Note: the PDK is modified. The flow below ran on ASAP7 with modified .lib files, in which the cells' delays, pin capacitances and power were randomly rescaled. The results are therefore not those of the original ASAP7. The other PDK files (.lef, .gds, wire RC) are unchanged.

### src/rtl/algn_fifo_irq_ctrl.sv
// FIFO occupancy tracker and aggregated interrupt controller for the aligner.
// Each channel follows its FIFO's push/pop strobes to keep an occupancy level.
// It also latches sticky event flags, counts dropped pushes, and drives one maskable irq.
module algn_fifo_irq_ctrl #(
  parameter int unsigned N_CH  = 2,
  parameter int unsigned DEPTH = 8,
  parameter int unsigned CNT_W = 8,
  // Derived from DEPTH; leave at its default.
  parameter int unsigned LVL_W = $clog2(DEPTH + 1)
) (
  input  logic                    clk,
  input  logic                    reset,
  input  logic [N_CH-1:0]         push,
  input  logic [N_CH-1:0]         pop,
  input  logic [4*N_CH-1:0]       irq_en,
  input  logic [4*N_CH-1:0]       irq_clr,
  input  logic [N_CH-1:0]         drop_clr,
  output logic [LVL_W*N_CH-1:0]   level,
  output logic [N_CH-1:0]         full,
  output logic [N_CH-1:0]         empty,
  output logic [4*N_CH-1:0]       irq_status,
  output logic [CNT_W*N_CH-1:0]   drop_cnt,
  output logic [N_CH-1:0]         max_drop,
  output logic                    irq
);

  localparam logic [CNT_W-1:0] CNT_MAX = {CNT_W{1'b1}};

  logic [LVL_W*N_CH-1:0] level_n;
  logic [N_CH-1:0]       full_n;
  logic [N_CH-1:0]       empty_n;
  logic [4*N_CH-1:0]     status_n;
  logic [CNT_W*N_CH-1:0] drop_n;
  logic [N_CH-1:0]       max_n;

  logic [LVL_W-1:0] cur;
  logic [LVL_W-1:0] nxt;
  logic [CNT_W-1:0] cnt;
  logic [3:0]       set;
  logic             is_full;
  logic             is_empty;
  logic             acc_push;
  logic             acc_pop;
  logic             ovf;
  logic             udf;

  // Per-channel next-state: occupancy, event flags and drop counter.
  always_comb begin
    level_n  = level;
    full_n   = full;
    empty_n  = empty;
    status_n = irq_status;
    drop_n   = drop_cnt;
    max_n    = max_drop;
    cur      = '0;
    nxt      = '0;
    cnt      = '0;
    set      = '0;
    is_full  = 1'b0;
    is_empty = 1'b0;
    acc_push = 1'b0;
    acc_pop  = 1'b0;
    ovf      = 1'b0;
    udf      = 1'b0;
    for (int c = 0; c < N_CH; c++) begin
      cur      = level[c*LVL_W +: LVL_W];
      is_full  = (cur == LVL_W'(DEPTH));
      is_empty = (cur == '0);
      // A full FIFO still accepts a push when a pop frees a slot in the same cycle.
      acc_pop  = pop[c] && !is_empty;
      acc_push = push[c] && (!is_full || pop[c]);
      ovf      = push[c] && !pop[c] && is_full;
      udf      = pop[c] && is_empty;
      nxt      = cur + LVL_W'(acc_push) - LVL_W'(acc_pop);

      set = {udf, ovf,
             (cur == LVL_W'(1)) && (nxt == '0),
             (cur == LVL_W'(DEPTH - 1)) && (nxt == LVL_W'(DEPTH))};
      status_n[c*4 +: 4] = (irq_status[c*4 +: 4] & ~irq_clr[c*4 +: 4]) | set;

      cnt = drop_cnt[c*CNT_W +: CNT_W];
      if (ovf) begin
        if (drop_clr[c])         cnt = CNT_W'(1);
        else if (cnt != CNT_MAX) cnt = cnt + CNT_W'(1);
      end else if (drop_clr[c]) begin
        cnt = '0;
      end

      level_n[c*LVL_W +: LVL_W] = nxt;
      drop_n[c*CNT_W +: CNT_W]  = cnt;
      full_n[c]  = (nxt == LVL_W'(DEPTH));
      empty_n[c] = (nxt == '0);
      max_n[c]   = (cnt == CNT_MAX);
    end
  end

  // State registers; irq is derived from the registered flags, hence one extra cycle.
  always_ff @(posedge clk) begin
    if (reset) begin
      level      <= '0;
      full       <= '0;
      empty      <= '1;
      irq_status <= '0;
      drop_cnt   <= '0;
      max_drop   <= '0;
      irq        <= 1'b0;
    end else begin
      level      <= level_n;
      full       <= full_n;
      empty      <= empty_n;
      irq_status <= status_n;
      drop_cnt   <= drop_n;
      max_drop   <= max_n;
      irq        <= |(irq_status & irq_en);
    end
  end

endmodule

### config.mk
export PLATFORM = asap7
export DESIGN_NAME = algn_fifo_irq_ctrl
export DESIGN_NICKNAME = d
export VERILOG_FILES = /design/src/rtl/algn_fifo_irq_ctrl.sv
export SDC_FILE = /design/constraint.sdc
export NUM_CORES = 1
export LEC_CHECK = 0
export ABC_AREA = 0
export BC_NLDM_LIB_FILES = /design/modified/asap7sc7p5t_AO_RVT_FF_nldm_211120.lib /design/modified/asap7sc7p5t_INVBUF_RVT_FF_nldm_220122.lib /design/modified/asap7sc7p5t_OA_RVT_FF_nldm_211120.lib /design/modified/asap7sc7p5t_SIMPLE_RVT_FF_nldm_211120.lib /design/modified/asap7sc7p5t_SEQ_RVT_FF_nldm_220123.lib
export BUFFER_PORTS_ARGS = -buffer_cell BUFx2_ASAP7_75t_R
export CORE_ASPECT_RATIO = 0.7
export CORE_MARGIN = 1
export CORE_UTILIZATION = 54
export CORNER = BC
export DETAILED_ROUTE_END_ITERATION = 8
export GPL_TIMING_DRIVEN = 0
export HOLD_SLACK_MARGIN = 15.0
export PLACE_DENSITY = 0.9
export SLEW_MARGIN = 20
export SYNTH_ARGS = -nofsm -noshare
export SYNTH_HDL_FRONTEND = slang
export SYNTH_SLANG_ARGS = --single-unit
### constraint.sdc
# times in ps, capacitances in fF
create_clock -name clk -period 425 [get_ports clk]
set_input_delay 42.5 -clock clk [delete_from_list [all_inputs] [get_ports clk]]
set_output_delay 42.5 -clock clk [all_outputs]
set_load 0.5 [all_outputs]
### asap7_excerpts/config.mk
# From asap7/config.mk (excerpt)
# The design's config.mk overrides what is set with ?=.
export DONT_USE_CELLS          = *x1p*_ASAP7* *xp*_ASAP7*
export DONT_USE_CELLS          += SDF* ICG*
export MIN_ROUTING_LAYER       ?= M2
export MIN_CLK_ROUTING_LAYER   ?= M4
export MAX_ROUTING_LAYER       ?= M7
### asap7_excerpts/tech.lef
# From asap7/lef/asap7_tech_1x_201209.lef (excerpt)
LAYER M2
  TYPE ROUTING ;
  DIRECTION HORIZONTAL ;
  WIDTH 0.018 ;
  PITCH 0.045 0.036 ;
END M2
LAYER M3
  TYPE ROUTING ;
  DIRECTION VERTICAL ;
  PITCH 0.036 ;
  WIDTH 0.018 ;
END M3
LAYER M4
  TYPE ROUTING ;
  DIRECTION HORIZONTAL ;
  PITCH 0.048 ;
  WIDTH 0.024 ;
END M4
LAYER M5
  TYPE ROUTING ;
  DIRECTION VERTICAL ;
  PITCH 0.048 ;
  WIDTH 0.024 ;
END M5
LAYER M6
  TYPE ROUTING ;
  DIRECTION HORIZONTAL ;
  PITCH 0.064 ;
  WIDTH 0.032 ;
END M6
LAYER M7
  TYPE ROUTING ;
  DIRECTION VERTICAL ;
  PITCH 0.064 ;
  WIDTH 0.032 ;
  TYPE ROUTING ;
  DIRECTION VERTICAL ;
END M7
# From asap7/lef/asap7sc7p5t_28_R_1x_220121a.lef (excerpt)
SITE asap7sc7p5t
  CLASS CORE ;
  SIZE 0.054 BY 0.270 ;
END asap7sc7p5t
### asap7_excerpts/setRC.tcl
# From asap7/setRC.tcl (excerpt)
# Resistance in kohm and capacitance in fF, per um of wire. Final timing uses extracted values instead.
set_layer_rc -layer M2 -resistance 4.62311E-02 -capacitance 1.84542E-01
set_layer_rc -layer M3 -resistance 3.63251E-02 -capacitance 1.53955E-01
set_layer_rc -layer M4 -resistance 2.03083E-02 -capacitance 1.89434E-01
set_layer_rc -layer M5 -resistance 1.93005E-02 -capacitance 1.71593E-01
set_layer_rc -layer M6 -resistance 1.18619E-02 -capacitance 1.76146E-01
set_layer_rc -layer M7 -resistance 1.25311E-02 -capacitance 1.47030E-01
set_wire_rc -signal -resistance 3.23151E-02 -capacitance 1.73323E-01
set_wire_rc -clock -resistance 5.13971E-02 -capacitance 1.44549E-01
### asap7_excerpts/modified/cells.lib
/* modified .lib (not the original values) */
/* An excerpt, not the whole library; the values are the modified ones that the flow read. Cells:
   for some kinds of gate, the type with the most total area after synthesis of run 1. It also
   covers part of the worst setup path after synthesis of run 1. Delay tables are given for some
   arcs of that path, cut to the rows and columns near its slews and loads. Where several tables fit
   an arc's edges, the slowest sets its delay; tables that set no delay on this path are left out.
   The other tables are samples, cut to their first index points. Units and nominal conditions, the
   same in each file, are given once. Everything else is left out. */
/* /design/modified/asap7sc7p5t_AO_RVT_FF_nldm_211120.lib (modified) */
library (asap7sc7p5t_AO_RVT_FF_nldm_211120) {
  delay_model : table_lookup;
  capacitive_load_unit (1,ff);
  leakage_power_unit : "1pW";
  time_unit : "1ps";
  voltage_unit : "1V";
  input_threshold_pct_fall : 50;
  input_threshold_pct_rise : 50;
  nom_voltage : 0.77;
  output_threshold_pct_fall : 50;
  output_threshold_pct_rise : 50;
  slew_lower_threshold_pct_fall : 10;
  slew_lower_threshold_pct_rise : 10;
  slew_upper_threshold_pct_fall : 90;
  slew_upper_threshold_pct_rise : 90;
  lu_table_template (delay_template_7x7_x1) {
    variable_1 : input_net_transition;
    variable_2 : total_output_net_capacitance;
  }
  cell (AO31x2_ASAP7_75t_R) {
    area : 0.23328;
    leakage_power () {
      value : 165.828;
    }
    pin (Y) {
      direction : output;
      function : "(A1 * A2 * A3) + (B)";
    }
    pin (A1) {
      direction : input;
      capacitance : 1.10058;
    }
    pin (A2) {
      direction : input;
      capacitance : 1.03033;
    }
    pin (A3) {
      direction : input;
      capacitance : 1.02136;
    }
    pin (B) {
      direction : input;
      capacitance : 0.886414;
    }
  }
  cell (AO32x1_ASAP7_75t_R) {
    area : 0.11664;
    pin (Y) {
      direction : output;
      function : "(A1 * A2 * A3) + (B1 * B2)";
      timing () {
        related_pin : "B1";
        timing_sense : positive_unate;
        timing_type : combinational;
        when : "(A1 * A2 * !A3 * B2)";
        cell_rise (delay_template_7x7_x1) {
          index_1 ("20, 40");
          index_2 ("0.72, 1.44");
          values ( \
            "34.4262, 38.9679", \
            "41.1435, 45.7924" \
          );
        }
      }
    }
    pin (A1) {
      direction : input;
      capacitance : 0.49478;
    }
    pin (A2) {
      direction : input;
      capacitance : 0.418066;
    }
    pin (A3) {
      direction : input;
      capacitance : 0.460529;
    }
    pin (B1) {
      direction : input;
      capacitance : 0.432459;
    }
    pin (B2) {
      direction : input;
      capacitance : 0.394349;
    }
  }
}
/* /design/modified/asap7sc7p5t_INVBUF_RVT_FF_nldm_220122.lib (modified) */
library (asap7sc7p5t_INVBUF_RVT_FF_nldm_211120) {
  lu_table_template (delay_template_7x7_x1) {
    variable_1 : input_net_transition;
    variable_2 : total_output_net_capacitance;
  }
  power_lut_template (power_template_7x7_x1) {
    variable_1 : input_transition_time;
    variable_2 : total_output_net_capacitance;
  }
  cell (BUFx6f_ASAP7_75t_R) {
    area : 0.1458;
    leakage_power () {
      value : 310.507;
    }
    pin (Y) {
      direction : output;
      function : "A";
      timing () {
        related_pin : "A";
        timing_sense : positive_unate;
        timing_type : combinational;
        cell_rise (delay_template_7x7_x1) {
          index_1 ("5, 10, 20");
          index_2 ("2.88, 5.76");
          values ( \
            "14.4217, 16.613", \
            "16.4542, 18.6344", \
            "19.7246, 21.9301" \
          );
        }
      }
    }
    pin (A) {
      direction : input;
      capacitance : 1.09319;
    }
  }
  cell (INVx1_ASAP7_75t_R) {
    area : 0.04374;
    leakage_power () {
      value : 31.3116;
    }
    pin (Y) {
      direction : output;
      function : "!A";
      timing () {
        related_pin : "A";
        timing_sense : negative_unate;
        timing_type : combinational;
        cell_fall (delay_template_7x7_x1) {
          index_1 ("10, 20");
          index_2 ("0.72, 1.44");
          values ( \
            "7.32893, 9.84152", \
            "9.22734, 12.5986" \
          );
        }
      }
      internal_power () {
        related_pin : "A";
        rise_power (power_template_7x7_x1) {
          index_1 ("5, 10");
          index_2 ("0.72, 1.44, 2.88");
          values ( \
            "0.173287, 0.178469, 0.182722", \
            "0.166845, 0.169964, 0.173121" \
          );
        }
      }
    }
    pin (A) {
      direction : input;
      capacitance : 0.656367;
    }
  }
}
/* /design/modified/asap7sc7p5t_OA_RVT_FF_nldm_211120.lib (modified) */
library (asap7sc7p5t_OA_RVT_FF_nldm_211120) {
  lu_table_template (delay_template_7x7_x1) {
    variable_1 : input_net_transition;
    variable_2 : total_output_net_capacitance;
  }
  cell (OA21x2_ASAP7_75t_R) {
    area : 0.10206;
    leakage_power () {
      value : 239.154;
    }
    pin (Y) {
      direction : output;
      function : "(A1 * B) + (A2 * B)";
      timing () {
        related_pin : "B";
        timing_sense : positive_unate;
        timing_type : combinational;
        when : "(A1 * !A2)";
        cell_rise (delay_template_7x7_x1) {
          index_1 ("10, 20");
          index_2 ("1.44, 2.88, 5.76");
          values ( \
            "34.6202, 39.7698, 48.6153", \
            "38.2418, 43.3841, 52.2368" \
          );
        }
      }
    }
    pin (A1) {
      direction : input;
      capacitance : 0.581256;
    }
    pin (A2) {
      direction : input;
      capacitance : 0.609581;
    }
    pin (B) {
      direction : input;
      capacitance : 0.598142;
    }
  }
}
/* /design/modified/asap7sc7p5t_SIMPLE_RVT_FF_nldm_211120.lib (modified) */
library (asap7sc7p5t_SIMPLE_RVT_FF_nldm_250407) {
  lu_table_template (delay_template_7x7) {
    variable_1 : input_net_transition;
    variable_2 : total_output_net_capacitance;
  }
  power_lut_template (power_template_7x7) {
    variable_1 : input_transition_time;
    variable_2 : total_output_net_capacitance;
  }
  cell (AND2x2_ASAP7_75t_R) {
    area : 0.08748;
    cell_leakage_power : 96.8729;
    leakage_power () {
      value : 96.8729;
    }
    pin (Y) {
      direction : output;
      function : "(A * B)";
      internal_power () {
        related_pin : "B";
        rise_power (power_template_7x7) {
          index_1 ("5, 10");
          index_2 ("1.44, 2.88, 5.76");
          values ( \
            "0.358034, 0.36999, 0.381498", \
            "0.35262, 0.363071, 0.375743" \
          );
        }
      }
    }
    pin (A) {
      direction : input;
      capacitance : 0.559872;
    }
    pin (B) {
      direction : input;
      capacitance : 0.571241;
    }
  }
  cell (AND3x1_ASAP7_75t_R) {
    area : 0.08748;
    pin (Y) {
      direction : output;
      function : "(A * B * C)";
      timing () {
        related_pin : "C";
        timing_sense : positive_unate;
        timing_type : combinational;
        cell_fall (delay_template_7x7) {
          index_1 ("10, 20");
          index_2 ("0.72, 1.44, 2.88, 5.76");
          values ( \
            "24.109, 27.6988, 34.2087, 46.6635", \
            "29.3933, 33.0425, 39.6104, 52.0714" \
          );
        }
      }
    }
    pin (A) {
      direction : input;
      capacitance : 0.646789;
    }
    pin (B) {
      direction : input;
      capacitance : 0.606323;
    }
    pin (C) {
      direction : input;
      capacitance : 0.638963;
    }
  }
  cell (FAx1_ASAP7_75t_R) {
    area : 0.20412;
    cell_leakage_power : 145.43;
    leakage_power () {
      value : 145.43;
    }
    pin (CON) {
      direction : output;
      function : "(!A * !B) + (!A * !CI) + (!B * !CI)";
      timing () {
        related_pin : "B";
        timing_sense : negative_unate;
        timing_type : combinational;
        when : "(!A * CI)";
        cell_rise (delay_template_7x7) {
          index_1 ("10, 20, 40");
          index_2 ("0.72, 1.44, 2.88");
          values ( \
            "23.9828, 29.7047, 40.7825", \
            "28.3194, 34.0403, 45.1978", \
            "36.0093, 42.7696, 54.3771" \
          );
        }
      }
    }
    pin (SN) {
      direction : output;
      function : "(A * B * !CI) + (A * !B * CI) + (!A * B * CI) + (!A * !B * !CI)";
    }
    pin (A) {
      direction : input;
      capacitance : 1.85938;
    }
    pin (B) {
      direction : input;
      capacitance : 2.0402;
    }
    pin (CI) {
      direction : input;
      capacitance : 1.50267;
    }
  }
  cell (NAND2x1_ASAP7_75t_R) {
    area : 0.08748;
    cell_leakage_power : 127.06;
    leakage_power () {
      value : 127.06;
    }
    pin (Y) {
      direction : output;
      function : "(!A) + (!B)";
      timing () {
        related_pin : "A";
        timing_sense : negative_unate;
        timing_type : combinational;
        cell_rise (delay_template_7x7) {
          index_1 ("5, 10, 20");
          index_2 ("0.72, 1.44");
          values ( \
            "9.77122, 12.2941", \
            "11.8364, 14.3743", \
            "15.4908, 18.5105" \
          );
        }
      }
    }
    pin (A) {
      direction : input;
      capacitance : 0.906343;
    }
    pin (B) {
      direction : input;
      capacitance : 0.907662;
    }
  }
  cell (NOR2x1_ASAP7_75t_R) {
    area : 0.08748;
    cell_leakage_power : 45.4142;
    leakage_power () {
      value : 45.4142;
    }
    pin (Y) {
      direction : output;
      function : "(!A * !B)";
      timing () {
        related_pin : "B";
        timing_sense : negative_unate;
        timing_type : combinational;
        cell_rise (delay_template_7x7) {
          index_1 ("10, 20");
          index_2 ("0.72, 1.44, 2.88");
          values ( \
            "9.7765, 12.542, 17.6168", \
            "12.1279, 15.8303, 21.77" \
          );
        }
      }
    }
    pin (A) {
      direction : input;
      capacitance : 1.13302;
    }
    pin (B) {
      direction : input;
      capacitance : 1.14836;
    }
  }
  cell (OR3x1_ASAP7_75t_R) {
    area : 0.08748;
    cell_leakage_power : 95.3768;
    leakage_power () {
      value : 95.3768;
    }
    pin (Y) {
      direction : output;
      function : "(A) + (B) + (C)";
      timing () {
        related_pin : "A";
        timing_sense : positive_unate;
        timing_type : combinational;
        cell_rise (delay_template_7x7) {
          index_1 ("5, 10");
          index_2 ("0.72, 1.44, 2.88");
          values ( \
            "14.3792, 17.3752, 22.9908", \
            "16.4048, 19.4046, 25.0309" \
          );
        }
      }
    }
    pin (A) {
      direction : input;
      capacitance : 0.503345;
    }
    pin (B) {
      direction : input;
      capacitance : 0.472154;
    }
    pin (C) {
      direction : input;
      capacitance : 0.497626;
    }
  }
  cell (XNOR2x2_ASAP7_75t_R) {
    area : 0.16038;
    cell_leakage_power : 213.024;
    leakage_power () {
      value : 213.024;
    }
    pin (Y) {
      direction : output;
      function : "(A * B) + (!A * !B)";
      timing () {
        related_pin : "B";
        timing_sense : non_unate;
        timing_type : combinational;
        cell_rise (delay_template_7x7) {
          index_1 ("40, 80");
          index_2 ("1.44, 2.88");
          values ( \
            "33.5808, 36.3012", \
            "39.8222, 42.5567" \
          );
        }
      }
    }
    pin (A) {
      direction : input;
      capacitance : 0.800858;
    }
    pin (B) {
      direction : input;
      capacitance : 0.750612;
    }
  }
}
/* /design/modified/asap7sc7p5t_SEQ_RVT_FF_nldm_220123.lib (modified) */
library (asap7sc7p5t_SEQ_RVT_FF_nldm_220123) {
  lu_table_template (delay_template_7x7) {
    variable_1 : input_net_transition;
    variable_2 : total_output_net_capacitance;
  }
  power_lut_template (passive_power_template_7x1) {
    variable_1 : input_transition_time;
  }
  cell (DFFHQNx1_ASAP7_75t_R) {
    area : 0.2916;
    leakage_power () {
      value : 189.879;
    }
    pin (QN) {
      direction : output;
      function : "IQN";
      timing () {
        related_pin : "CLK";
        timing_sense : non_unate;
        timing_type : rising_edge;
        cell_rise (delay_template_7x7) {
          index_1 ("5, 10");
          index_2 ("2.88, 5.76, 11.52");
          values ( \
            "60.3967, 73.3423, 96.0031", \
            "62.5825, 75.5572, 98.2366" \
          );
        }
      }
    }
    pin (CLK) {
      direction : input;
      capacitance : 0.51679;
      internal_power () {
        when : "(!D * !QN)";
        fall_power (passive_power_template_7x1) {
          index_1 ("5, 10");
          values ( \
            "0.496358, 0.492351" \
          );
        }
      }
    }
    pin (D) {
      direction : input;
      capacitance : 0.615136;
    }
    ff (IQN,IQNN) {
      clocked_on : "CLK";
      next_state : "!D";
    }
  }
}
# results with the modified .lib
; ---- Yosys cells after proc, flatten, opt, wreduce, memory -nomap -nowiden
; Index checks and enable logic that the tools add are counted.
[totals]
mem_bits_ro = 0
ram_bits = 0
out_inout_bits = 39
reg_bits = 39
elab_cells = 67
inputBits = 24
latch_bits = 0
mem_count = 0
[op_classes]
mul = 0
bitwise_logic = 7
shift = 0
reduce_logical = 27
eq_ne = 12
order_cmp = 0
add_sub_neg = 6
mux = 8
div_mod_pow = 0
[ops]
columns = op, n
row1 = $mux W8, 8
row2 = $add A8 B1 Y8 const B, 2
row3 = $eq A4 B4 Y1 const B, 4
row4 = $eq A8 B8 Y1 const B, 2
row5 = $logic_not A4 Y1, 4
row6 = $ne A8 B8 Y1 const B, 2
row7 = $logic_and A1 B1 Y1, 14
row8 = $add A4 B1 Y4, 2
row9 = $and A4 B4 Y4, 2
row10 = $and A8 B8 Y8, 1
row11 = $eq A4 B1 Y1 const B, 2
row12 = $eq A4 B3 Y1 const B, 2
row13 = $not A4 Y4, 2
row14 = $or A4 B4 Y4, 2
row15 = $reduce_or A8 Y1, 1
row16 = $sub A4 B1 Y4, 2
row17 = $logic_not A1 Y1, 6
row18 = $logic_or A1 B1 Y1, 2

; ---- Logic depth before layout (Yosys ltp)
; Gate-level depths: netlist of run 1.
[logic_depth]
ltp_word = 9
mapped_depth = 11
ltp_nobuf = 10

; ---- Worst setup path before layout of run 1
; No wires, ideal clock.
[synth_path]
kind = reg2reg
startpoint = reg level[2]
endpoint = reg irq_status[1]
setup_ps = 19.5
required_ps = 405.5
period_less_slack_ps = 383.9
stages_incl_launch_ff = 11
path_slack_ps = 41.1
t_arrival_ps = 364.4
path_cell_list = DFFHQNx1 AND2x2 AND3x1 INVx1 AND3x1 FAx1 XNOR2x2 XNOR2x2 NOR2x1 OA21x2 AO32x1
[synth_between]
elab_chain_cells = 9
elab_cells_between_ends = 13
classes_between = add/sub (2) / eq/ne (2) / bitwise (1) / reduce/logical (8)
[synth_lines]
columns = item, line_no
row1 = start: declaration, 18  ; output logic [LVL_W*N_CH-1:0] level,
row2 = start signal: assignment, 108  ; level <= level_n;
row3 = $eq A4 B4 Y1, 67  ; is_full = (cur == LVL_W'(DEPTH));
row4 = $logic_not A1 Y1, 71  ; acc_push = push[c] && (!is_full || pop[c]);
row5 = $logic_or A1 B1 Y1, 71
row6 = $logic_and A1 B1 Y1, 71
row7 = $add A4 B1 Y4, 74  ; nxt = cur + LVL_W'(acc_push) - LVL_W'(acc_pop);
row8 = $sub A4 B1 Y4, 74
row9 = $logic_not A4 Y1, 77  ; (cur == LVL_W'(1)) && (nxt == '0),
row10 = $logic_and A1 B1 Y1 (*), 77
row11 = $or A4 B4 Y4 (*), 79  ; status_n[c*4 +: 4] = (irq_status[c*4 +: 4] & ~irq_clr[c*4 +: 4]) | set;
row12 = end signal: assignment, 111  ; irq_status <= status_n;
row13 = end: declaration, 21  ; output logic [4*N_CH-1:0] irq_status,
; Mark *: on every way between the ends. The rest lies on a longest branch, timed or not.
; A chain may end at the register's enable or synchronous reset.

; ---- Worst setup path after layout of run 1
; Same ends and word-level chain as after synthesis.

; ---- Cells and area after synthesis of run 1, for the excerpt's cell types
[synth_cells_by_type]
columns = cell, n, total_area_um2
row1 = DFFHQNx1, 39, 11.372
row2 = INVx1, 59, 2.581
row3 = AND2x2, 18, 1.575
row4 = NOR2x1, 18, 1.575
row5 = XNOR2x2, 7, 1.123
row6 = OA21x2, 10, 1.021
row7 = AO31x2, 4, 0.933
row8 = AND3x1, 9, 0.787
row9 = BUFx6f, 5, 0.729
row10 = OR3x1, 8, 0.700
row11 = NAND2x1, 7, 0.612
row12 = FAx1, 2, 0.408
row13 = AO32x1, 2, 0.233
row14 = other types (27), 78, 9.725
row15 = total, 266, 33.374

; ---- Worst setup path after synthesis of run 1, arc by arc
; No wires, ideal clock.
[synth_launch]
kind = reg2reg
launch_clock_arrival_ps = 0.0
[synth_arcs]
columns = cell, arc, edges, input_transition_ps, load_fF, cell_delay_ps, t_out_ps
row1 = DFFHQNx1, CLK -> QN, rise -> rise, 0.0, 3.37, 60.4, 60.4
row2 = AND2x2, B -> Y, rise -> rise, 40.7, 3.86, 48.4, 108.8
row3 = AND3x1, C -> Y, rise -> rise, 29.8, 0.66, 36.1, 144.9
row4 = INVx1, A -> Y, rise -> fall, 16.9, 1.16, 10.5, 155.5
row5 = AND3x1, C -> Y, fall -> fall, 12.4, 2.04, 31.7, 187.2
row6 = FAx1, B -> CON, fall -> rise, 23.1, 0.75, 29.8, 216.9
row7 = XNOR2x2, B -> Y, rise -> rise, 40.7, 0.75, 32.4, 249.3
row8 = XNOR2x2, B -> Y, rise -> fall, 9.3, 1.72, 31.3, 280.6
row9 = NOR2x1, B -> Y, fall -> rise, 11.6, 0.60, 9.7, 290.3
row10 = OA21x2, B -> Y, rise -> rise, 17.4, 2.10, 39.7, 329.9
row11 = AO32x1, B1 -> Y, rise -> rise, 22.1, 0.62, 34.5, 364.4
[synth_capture]
t_arrival_ps = 364.4
required_ps = 405.5
path_slack_ps = 41.1

# results with the modified .lib
==> results.yml, run 1 <==
status:
  status: "completed"
sta:
  finalHoldViolCount: 0
  final-setup-viol-count: 0
  slew-limit-headroom: 0.768
  fmaxAchievable_mhz: 2440
  period_share: 0.963
  fin_ws_ps: 15.8
  tightest_slew_ps: 74.3
  rsz0062_at_grt: "false"
  maxSlewViolCount: 0
  tns_ps: 0
  skew_ps: 4.51
  fin_crit_ps: 409
yosys:
  ys.warnings.count: 1
  ys_ff_latch: 39
  syn_nets: 292
  synthTopCellsByArea: "DFFHQNx1 (34%), INVx1 (7.7%), AND2x2 (4.7%)"
  syn_area_per_cell_um2: 0.125
  yosysTopAreaCell: "DFFHQNx1"
  yosysUniqueCellTypes: 40
  yosysTopAreaCellShare: 0.341
  synthCells: 266
  seq_area_frac_synth: 0.341
  synth_ff_type: "DFFHQNx1"
  synth_common_cells: "INVx1 (59), DFFHQNx1 (39), AND2x2 (18), NOR2x1 (18), OA21x2 (10)"
  yosysMostFrequentCell: "INVx1"
  synth_area_um2: 33.4
  async_reset_ff_frac: 0
power_and_ir_drop:
  power_density_nw_per_um2: 8720
  ir_drop_v: 0.00252
  p_leak_nw: 32.8
clock_tree:
  numClockSinks: 39
  postCtsSetupRepairBufs: 0
  htreeDepth: 2
  tritoncts: "done"
  cts_buffers: 5
  clock_path_buffers: 2
  cts-resized-gates: 0
  worstSkewPairLatency_ps: 50
  cts_root_buf: "BUFx2"
  path_clk_slew_ps: 34
grt:
  grt_usage: 0.0834
  grt-ovfl-total: 0
  grt_max_degree: 13
  grt_pass1_vias: 2398
  grt_pass1_wl_mm: 1.05
finish:
  final_util: 0.659
  antenna_cells: 0
  final_nets: 359
  area.growth.synth_to_final_pct: 19.5
  drive_gt1_frac: 0.443
  nFillCells: 336
hold_path:
  min_to: "irq_status[1]"
  worstHoldPathType: "input port to flip-flop"
  holdPathStages: 3
  hp-start: "irq_clr[1]"
drt:
  drtIter0Drc: 88
  wl_m2_um: 249
  wl_m3_um: 304
  ant_nets: 0
  firstDrtPassIters: 5
  vias_per_cell: 6.54
  num_vias: 2497
  routed_wirelength_um: 651
  wl_per_cell_um: 1.70
  wl_m4_um: 69
  drc: 0
floorplan:
  rows: 24
  die_area_um2: 97.7
  start_util: 0.551
  chipWidth_um: 11.4
  die_y_um: 8.58
  io-pin-count: 63
  core_um2: 60.5
place:
  gp_congestion: 0.543
  pre_cts_slack_ps: 22.3
  portBuffers: 56
  dp_hpwl_um: 533
setup_path:
  end_kind: "flip-flop"
  start_kind: "flip-flop"
  worst-r2r-setup-slack_ps: 16
  arrival_ps: 447
  critical_path_class: "flip-flop to flip-flop"
  r2r_end: "irq_status[1]"
  reg2regPathDepth: 10
  required_ps: 463
  r2r_start: "level[2]"
  worstPathMaxFanout: 5
run:
  drv_cap: 0
## per-stage QoR
stage                     hold WS, ps  instances  power (mW)  instance area, um^2
after floorplan                  55.4        266       0.236                 33.4
after global placement           59.6        370       0.263                 38.9
after detailed placement         60.4        370       0.266                 38.9
after CTS                        18.9        382       0.349                 39.9
after global routing             17.9        382       0.359                 39.9
final                            19.7        382       0.348                 39.9
## state kept, by name (all words and copies together) (netlist names)
name / flops
irq: 1
irq_status: 8
max_drop: 2
full: 2
level: 8
drop_cnt: 16
empty: 2
## kinds of logic (layout without fill, tap and decap cells)
logic type | Yosys count | after routing | share of synthesized area
buf+inv | 75 | 143 | 0.129
compound gates | 48 | 48 | 0.189
simple gates | 93 | 93 | 0.286
flops | 39 | 39 | 0.341
fa+ha+maj | 2 | 2 | 0.0122
xor+xnor | 9 | 9 | 0.0433
## final cells by class
class	instances	area, um^2	share of cell area
buffer	15	1.66	0.0417
clock inverter	1	0.0875	0.00219
clock buffer	7	0.656	0.0164
inverter	60	2.64	0.0662
multi-input combinational	152	17.7	0.444
timing repair buffer	60	4.37	0.110
sequential	39	11.4	0.285
tap	48	1.40	0.0351
## worst max path at each step
stage          startpoint             to  slack, ps  cells past startpoint
2_1_floorplan    level[2]  irq_status[1]         41                     10
3_3_place_gp     level[2]  irq_status[1]         25                     10
3_5_place_dp     level[2]  irq_status[1]         22                     10
4_1_cts          level[2]  irq_status[1]         17                     10
5_1_grt          level[2]  irq_status[1]          6                     10
6_report         level[2]  irq_status[1]         16                     10
## layout by cell type (no fill, tap or decap), types with 4 or more instances in the layout
master    count
OR3x1         8
AOI21x1       4
BUFx6f        7
AND2x2       18
AO31x2        4
OA21x2       10
AO221x1       4
NAND2x1       7
NOR2x1       18
DFFHQNx1     39
XNOR2x2       7
AND4x1        4
INVx1        59
OR4x1         5
AND3x1        9
OA211x2       5
BUFx2        73
OR5x1         5
OAI21x1       8
AO21x1        4
## per-layer routing
| layer | vias up | part of all wire | GRT usage |
|---|---|---|---|
| M5 | 0 | 0.041 | 0.0293 |
| M1 | 1001 | - | - |
| M3 | 158 | 0.47 | 0.161 |
| M6 | 0 | 0 | 0 |
| M7 | - | 0 | 0 |
| M2 | 1300 | 0.38 | 0.186 |
| M4 | 38 | 0.11 | 0.0297 |
## power breakdown
| group | switching (mW) | internal, mW | leakage [nW] |
|---|---|---|---|
| clock network | 0.0481 | 0.0376 | 0.632 |
| logic | 0.0694 | 0.0755 | 24.1 |
| registers | 0.00824 | 0.109 | 8.02 |
| total | 0.126 | 0.222 | 32.8 |
## critical path, stage by stage (launching register included)
cell      delay (ps)
DFFHQNx1          74
AND2x2            53
AND3x1            33
INVx1             12
AND3x1            42
FAx1              28
XNOR2x2           31
XNOR2x2           32
NOR2x1            11
OA21x2            43
AO32x1            37
## timing repair
| action | CTS | global route |
|---|---|---|
| hold endpoints to repair | 4 | 0 |
| hold buffers | 4 | 0 |
| endpoints found under the setup margin | 0 | 0 |
Power figures use the tool's default switching activity.
==> run 2: changes to the inputs <==
--- a/config.mk
+++ b/config.mk
@@ -15,6 +15,7 @@
 export DETAILED_ROUTE_END_ITERATION = 8
 export GPL_TIMING_DRIVEN = 0
 export HOLD_SLACK_MARGIN = 15.0
+export MAX_ROUTING_LAYER = M5
 export PLACE_DENSITY = 0.9
 export SLEW_MARGIN = 20
 export SYNTH_ARGS = -nofsm -noshare
# results with the modified .lib
==> run 2 against run 1 <==
Net effect:
- combinational power about the same
- sequential share of layout area unchanged
- core utilization unchanged
- setup slack gained 0.45 ps
- design area is the same
- die area unchanged
- sequential cell count is the same
- register-to-register slack is essentially flat
- non-clock buffer count did not move
- global-route usage is 2.5 points higher
- clock power about the same
- first-iteration DRC count up 13%
- largest cell class unchanged
==> results.yml, run 2 (synthesis results as in run 1) <==
drt:
  drc: 0
  drtIter0Drc: 99
  wl_per_cell_um: 1.71
  firstDrtPassIters: 3
  num_vias: 2462
  vias_per_cell: 6.45
  ant_nets: 0
  routed_wirelength_um: 653
status:
  status: "completed"
place:
  gp_congestion: 0.609
  dp_hpwl_um: 533
  portBuffers: 56
  pre_cts_slack_ps: 22.3
power_and_ir_drop:
  power_density_nw_per_um2: 8720
  p_total_mw: 0.348
  ir_drop_v: 0.00252
  p_leak_nw: 32.8
clock_tree:
  cts_buffers: 5
  htreeDepth: 2
  tritoncts: "done"
  worstSkewPairLatency_ps: 50
  numClockSinks: 39
  path_clk_slew_ps: 34
  cts_root_buf: "BUFx2"
  clock_path_buffers: 2
  cts-resized-gates: 0
sta:
  fin_crit_ps: 409
  tightest_slew_ps: 75.7
  period_share: 0.962
  final-setup-viol-count: 0
  tns_ps: 0
  skew_ps: 4.35
  fin_ws_ps: 16.3
  maxSlewViolCount: 0
  fmaxAchievable_mhz: 2450
  finalHoldViolCount: 0
  fin_hold_ws_ps: 19.9
  slew-limit-headroom: 0.763
  rsz0062_at_grt: "false"
finish:
  antenna_cells: 0
  largest_registers: "drop_cnt (16), irq_status (8), level (8)"
  mostFrequentLayoutCell: "BUFx2"
  top_register: "drop_cnt"
  layout_common_cells: "BUFx2 (73), INVx1 (59), DFFHQNx1 (39)"
  largest_register_ffs: 16
  drive_gt1_frac: 0.443
  area.growth.synth_to_final_pct: 19.5
  final_nets: 359
floorplan:
  rows: 24
  die_area_um2: 97.7
  io-pin-count: 63
  start_util: 0.551
  chipWidth_um: 11.4
  die_y_um: 8.58
  core_um2: 60.5
hold_path:
  worstHoldPathType: "input port to flip-flop"
setup_path:
  required_ps: 463
  arrival_ps: 446
  start_kind: "flip-flop"
  critical_path_class: "flip-flop to flip-flop"
  worstPathMaxFanout: 5
  end_kind: "flip-flop"
run:
  drv_cap: 0
grt:
  grt_usage: 0.108
  grt-ovfl-total: 0
  grt_pass1_vias: 2379
  grt_pass1_wl_mm: 1.06
  grt_max_degree: 13
run 2: cell counts in the layout (fill, tap and decap cells not counted):
No cell type changed its count.
run 2: per-stage QoR:
| step | instances | cell area (um^2) | utilization |
|---|---|---|---|
| floorplan | 266 | 33.4 | - |
| global placement | 370 | 38.9 | 0.642 |
| detailed placement | 370 | 38.9 | 0.642 |
| CTS | 382 | 39.9 | 0.659 |
| global route | 382 | 39.9 | 0.659 |
| finish | 382 | 39.9 | 0.659 |
run 2: final timing paths:
| check | from | cells past startpoint | to | slack, ps |
|---|---|---|---|---|
| worst max-delay path | level[2] | 10 | irq_status[1] | 16 |
| worst min-delay path | irq_clr[1] | 3 | irq_status[1] | 20 |
| worst max register to register | level[2] | 10 | irq_status[1] | 16 |
| worst min register to register | irq_status[4] | 2 | irq_status[4] | 71 |
run 2: timing repair:
action	CTS	global route
hold endpoints to repair	4	0
hold buffers	4	0
setup buffers	0	0
run 2: area by class of cell:
cell class | instances | area (um^2)
fillers | 336 | 20.6
well taps | 48 | 1.40
repair buffers | 60 | 4.37
clock buffers | 7 | 0.656
clock inverters | 1 | 0.0875
inverters | 60 | 2.64
flip-flops and latches | 39 | 11.4
plain buffers | 15 | 1.66
multi-input cells | 152 | 17.7
run 2: metal layers:
layer  vias to the layer above  GRT usage  routed length (um)
M7                           -          -                   0
M6                           0          -                   0
M5                           0     0.0276                  26
M4                          38     0.0246                  54
M3                         135      0.161                 310
M2                        1288      0.193                 262
M1                        1001          -                   -
run 2: critical path: stages (launching register included):
cell      delay (ps)
DFFHQNx1          74
AND2x2            53
AND3x1            33
INVx1             12
AND3x1            42
FAx1              28
XNOR2x2           31
XNOR2x2           32
NOR2x1            11
OA21x2            43
AO32x1            37
run 2: report_power, final:
part	total, mW	switching (mW)	internal, mW
registers	0.117	0.00829	0.109
clock network	0.0856	0.0480	0.0375
logic	0.145	0.0695	0.0755
==> run 3: changes to the inputs <==
--- a/config.mk
+++ b/config.mk
@@ -8,6 +8,7 @@
 export ABC_AREA = 0
 export BC_NLDM_LIB_FILES = /design/modified/asap7sc7p5t_AO_RVT_FF_nldm_211120.lib /design/modified/asap7sc7p5t_INVBUF_RVT_FF_nldm_220122.lib /design/modified/asap7sc7p5t_OA_RVT_FF_nldm_211120.lib /design/modified/asap7sc7p5t_SIMPLE_RVT_FF_nldm_211120.lib /design/modified/asap7sc7p5t_SEQ_RVT_FF_nldm_220123.lib
 export BUFFER_PORTS_ARGS = -buffer_cell BUFx2_ASAP7_75t_R
+export CAP_MARGIN = 20
 export CORE_ASPECT_RATIO = 0.7
 export CORE_MARGIN = 1
 export CORE_UTILIZATION = 54
==> constraint.sdc (replaced) <==
# times in ps, capacitances in fF
create_clock -name clk -period 425 [get_ports clk]
set_input_delay 21.25 -clock clk [delete_from_list [all_inputs] [get_ports clk]]
set_output_delay 21.25 -clock clk [all_outputs]
set_load 0.5 [all_outputs]
# results with the modified .lib
==> run 3 against run 2 <==
Net effect:
- non-clock buffer count increased by 12
- power up 0.90%
- die area is the same
- worst hold slack worse by 4.2 ps
- design area is 2.2% higher
- global-route usage increased by 0.31 points
- sequential power barely moved
- critical path depth unchanged
- largest power group unchanged
- highest routed layer unchanged
==> results.yml, run 3 (synthesis results as in run 1) <==
sta:
  fmaxAchievable_mhz: 2450
  period_share: 0.962
  slew-limit-headroom: 0.765
  fin_hold_ws_ps: 15.7
  maxSlewViolCount: 0
  tightest_slew_ps: 75.1
  fin_crit_ps: 409
  tns_ps: 0
  skew_ps: 4.51
  rsz0062_at_grt: "false"
  final-setup-viol-count: 0
  finalHoldViolCount: 0
  fin_ws_ps: 16.2
place:
  pre_cts_slack_ps: 22.3
  portBuffers: 56
  dp_hpwl_um: 533
  gp_congestion: 0.609
clock_tree:
  cts_buffers: 5
  htreeDepth: 2
  postCtsSetupRepairBufs: 0
  clock_path_buffers: 2
  path_clk_slew_ps: 36
  numClockSinks: 39
  worstSkewPairLatency_ps: 50
  cts-resized-gates: 0
  tritoncts: "done"
  cts_root_buf: "BUFx2"
setup_path:
  slowest_delay_ps: 70
  worst-r2r-setup-slack_ps: 16
  r2r_end: "irq_status[1]"
  critical_path_class: "flip-flop to flip-flop"
  start_kind: "flip-flop"
  path_cells: "AND2x2, AND3x1, INVx1, AND3x1, FAx1, XNOR2x2, XNOR2x2, NOR2x1, OA21x2, AO32x1"
  required_ps: 460
  end_kind: "flip-flop"
  slowest_stage: "DFFHQNx1"
  worstPathMaxFanout: 5
  reg2regPathDepth: 10
  r2r_start: "level[1]"
  arrival_ps: 444
drt:
  ant_nets: 0
  wl_per_cell_um: 1.71
  routed_wirelength_um: 673
  firstDrtPassIters: 3
  drtIter0Drc: 87
  vias_per_cell: 6.58
  drc: 0
  num_vias: 2594
hold_path:
  min_to: "irq_status[7]"
  worstHoldPathType: "input port to flip-flop"
  hp-start: "irq_clr[7]"
  holdPathStages: 4
finish:
  largest_registers: "drop_cnt (16), irq_status (8), level (8)"
  multi_input_area_um2: 17.7
  layout_common_cells: "BUFx2 (85), INVx1 (59), DFFHQNx1 (39)"
  area.growth.synth_to_final_pct: 22.1
  drive_gt1_frac: 0.462
  nFillCells: 330
  mostFrequentLayoutCell: "BUFx2"
  ff_latch_area_um2: 11.4
  largest_register_ffs: 16
  top_register: "drop_cnt"
  antenna_cells: 0
  final_nets: 371
run:
  drv_cap: 0
floorplan:
  die_y_um: 8.58
  rows: 24
  die_area_um2: 97.7
  io-pin-count: 63
  chipWidth_um: 11.4
  core_um2: 60.5
  start_util: 0.551
power_and_ir_drop:
  power_density_nw_per_um2: 8610
  ir_drop_v: 0.00255
  p_leak_nw: 33.4
grt:
  grt_max_degree: 13
  grt_pass1_wl_mm: 1.09
  grt_usage: 0.111
  grt-ovfl-total: 0
  grt_pass1_vias: 2453
status:
  status: "completed"
-- run 3: worst max-delay path by stage --
stage                     cells after the start  startpoint  slack, ps       endpoint
after floorplan                              10    level[2]         41  irq_status[1]
after global routing                         10    level[2]          5  irq_status[1]
final                                        10    level[1]         16  irq_status[1]
after detailed placement                     10    level[2]         22  irq_status[1]
after global placement                       10    level[2]         24  irq_status[1]
after CTS                                    10    level[2]         17  irq_status[1]
-- run 3: final cells by class --
| type | count | area share |
|---|---|---|
| Multi-Input combinational cell | 152 | 0.434 |
| Sequential cell | 39 | 0.279 |
| Timing Repair Buffer | 72 | 0.129 |
| Clock buffer | 7 | 0.0161 |
| Inverter | 60 | 0.0647 |
| Tap cell | 48 | 0.0343 |
| Clock inverter | 1 | 0.00215 |
| Buffer | 15 | 0.0408 |
-- run 3: metrics by stage --
step	cell area, um^2	total power, mW	util	instances
after floorplan	33.4	0.236	-	266
after global placement	38.9	0.263	0.642	370
after detailed placement	38.9	0.266	0.642	370
after CTS	40.8	0.352	0.673	394
after global routing	40.8	0.362	0.673	394
final	40.8	0.351	0.673	394
-- run 3: power breakdown --
| part | internal (mW) | switching, mW | leakage, nW |
|---|---|---|---|
| clock | 0.0376 | 0.0485 | 0.632 |
| combinational | 0.0775 | 0.0702 | 24.7 |
| sequential | 0.109 | 0.00825 | 8.02 |
-- run 3: per-layer routing --
layer / wire [um] / track usage / vias up
M6: 0 / - / 0
M5: 24 / 0.0255 / 0
M7: 0 / - / -
M3: 322 / 0.170 / 172
M1: - / - / 1025
M4: 66 / 0.0251 / 38
M2: 260 / 0.197 / 1359
-- run 3: what timing repair did --
action,in CTS,in global routing
hold buffers,16,0
endpoints found under the setup margin,0,0
hold endpoints to repair,13,0
-- run 3: critical path, delay by kind of cell, from the launching register on --
family / cells / cell delay [ps]
fa+ha+maj: 1 / 28
buf+inv: 1 / 12
simple gates: 4 / 140
compound gates: 2 / 79
flops: 1 / 70
xor+xnor: 2 / 63
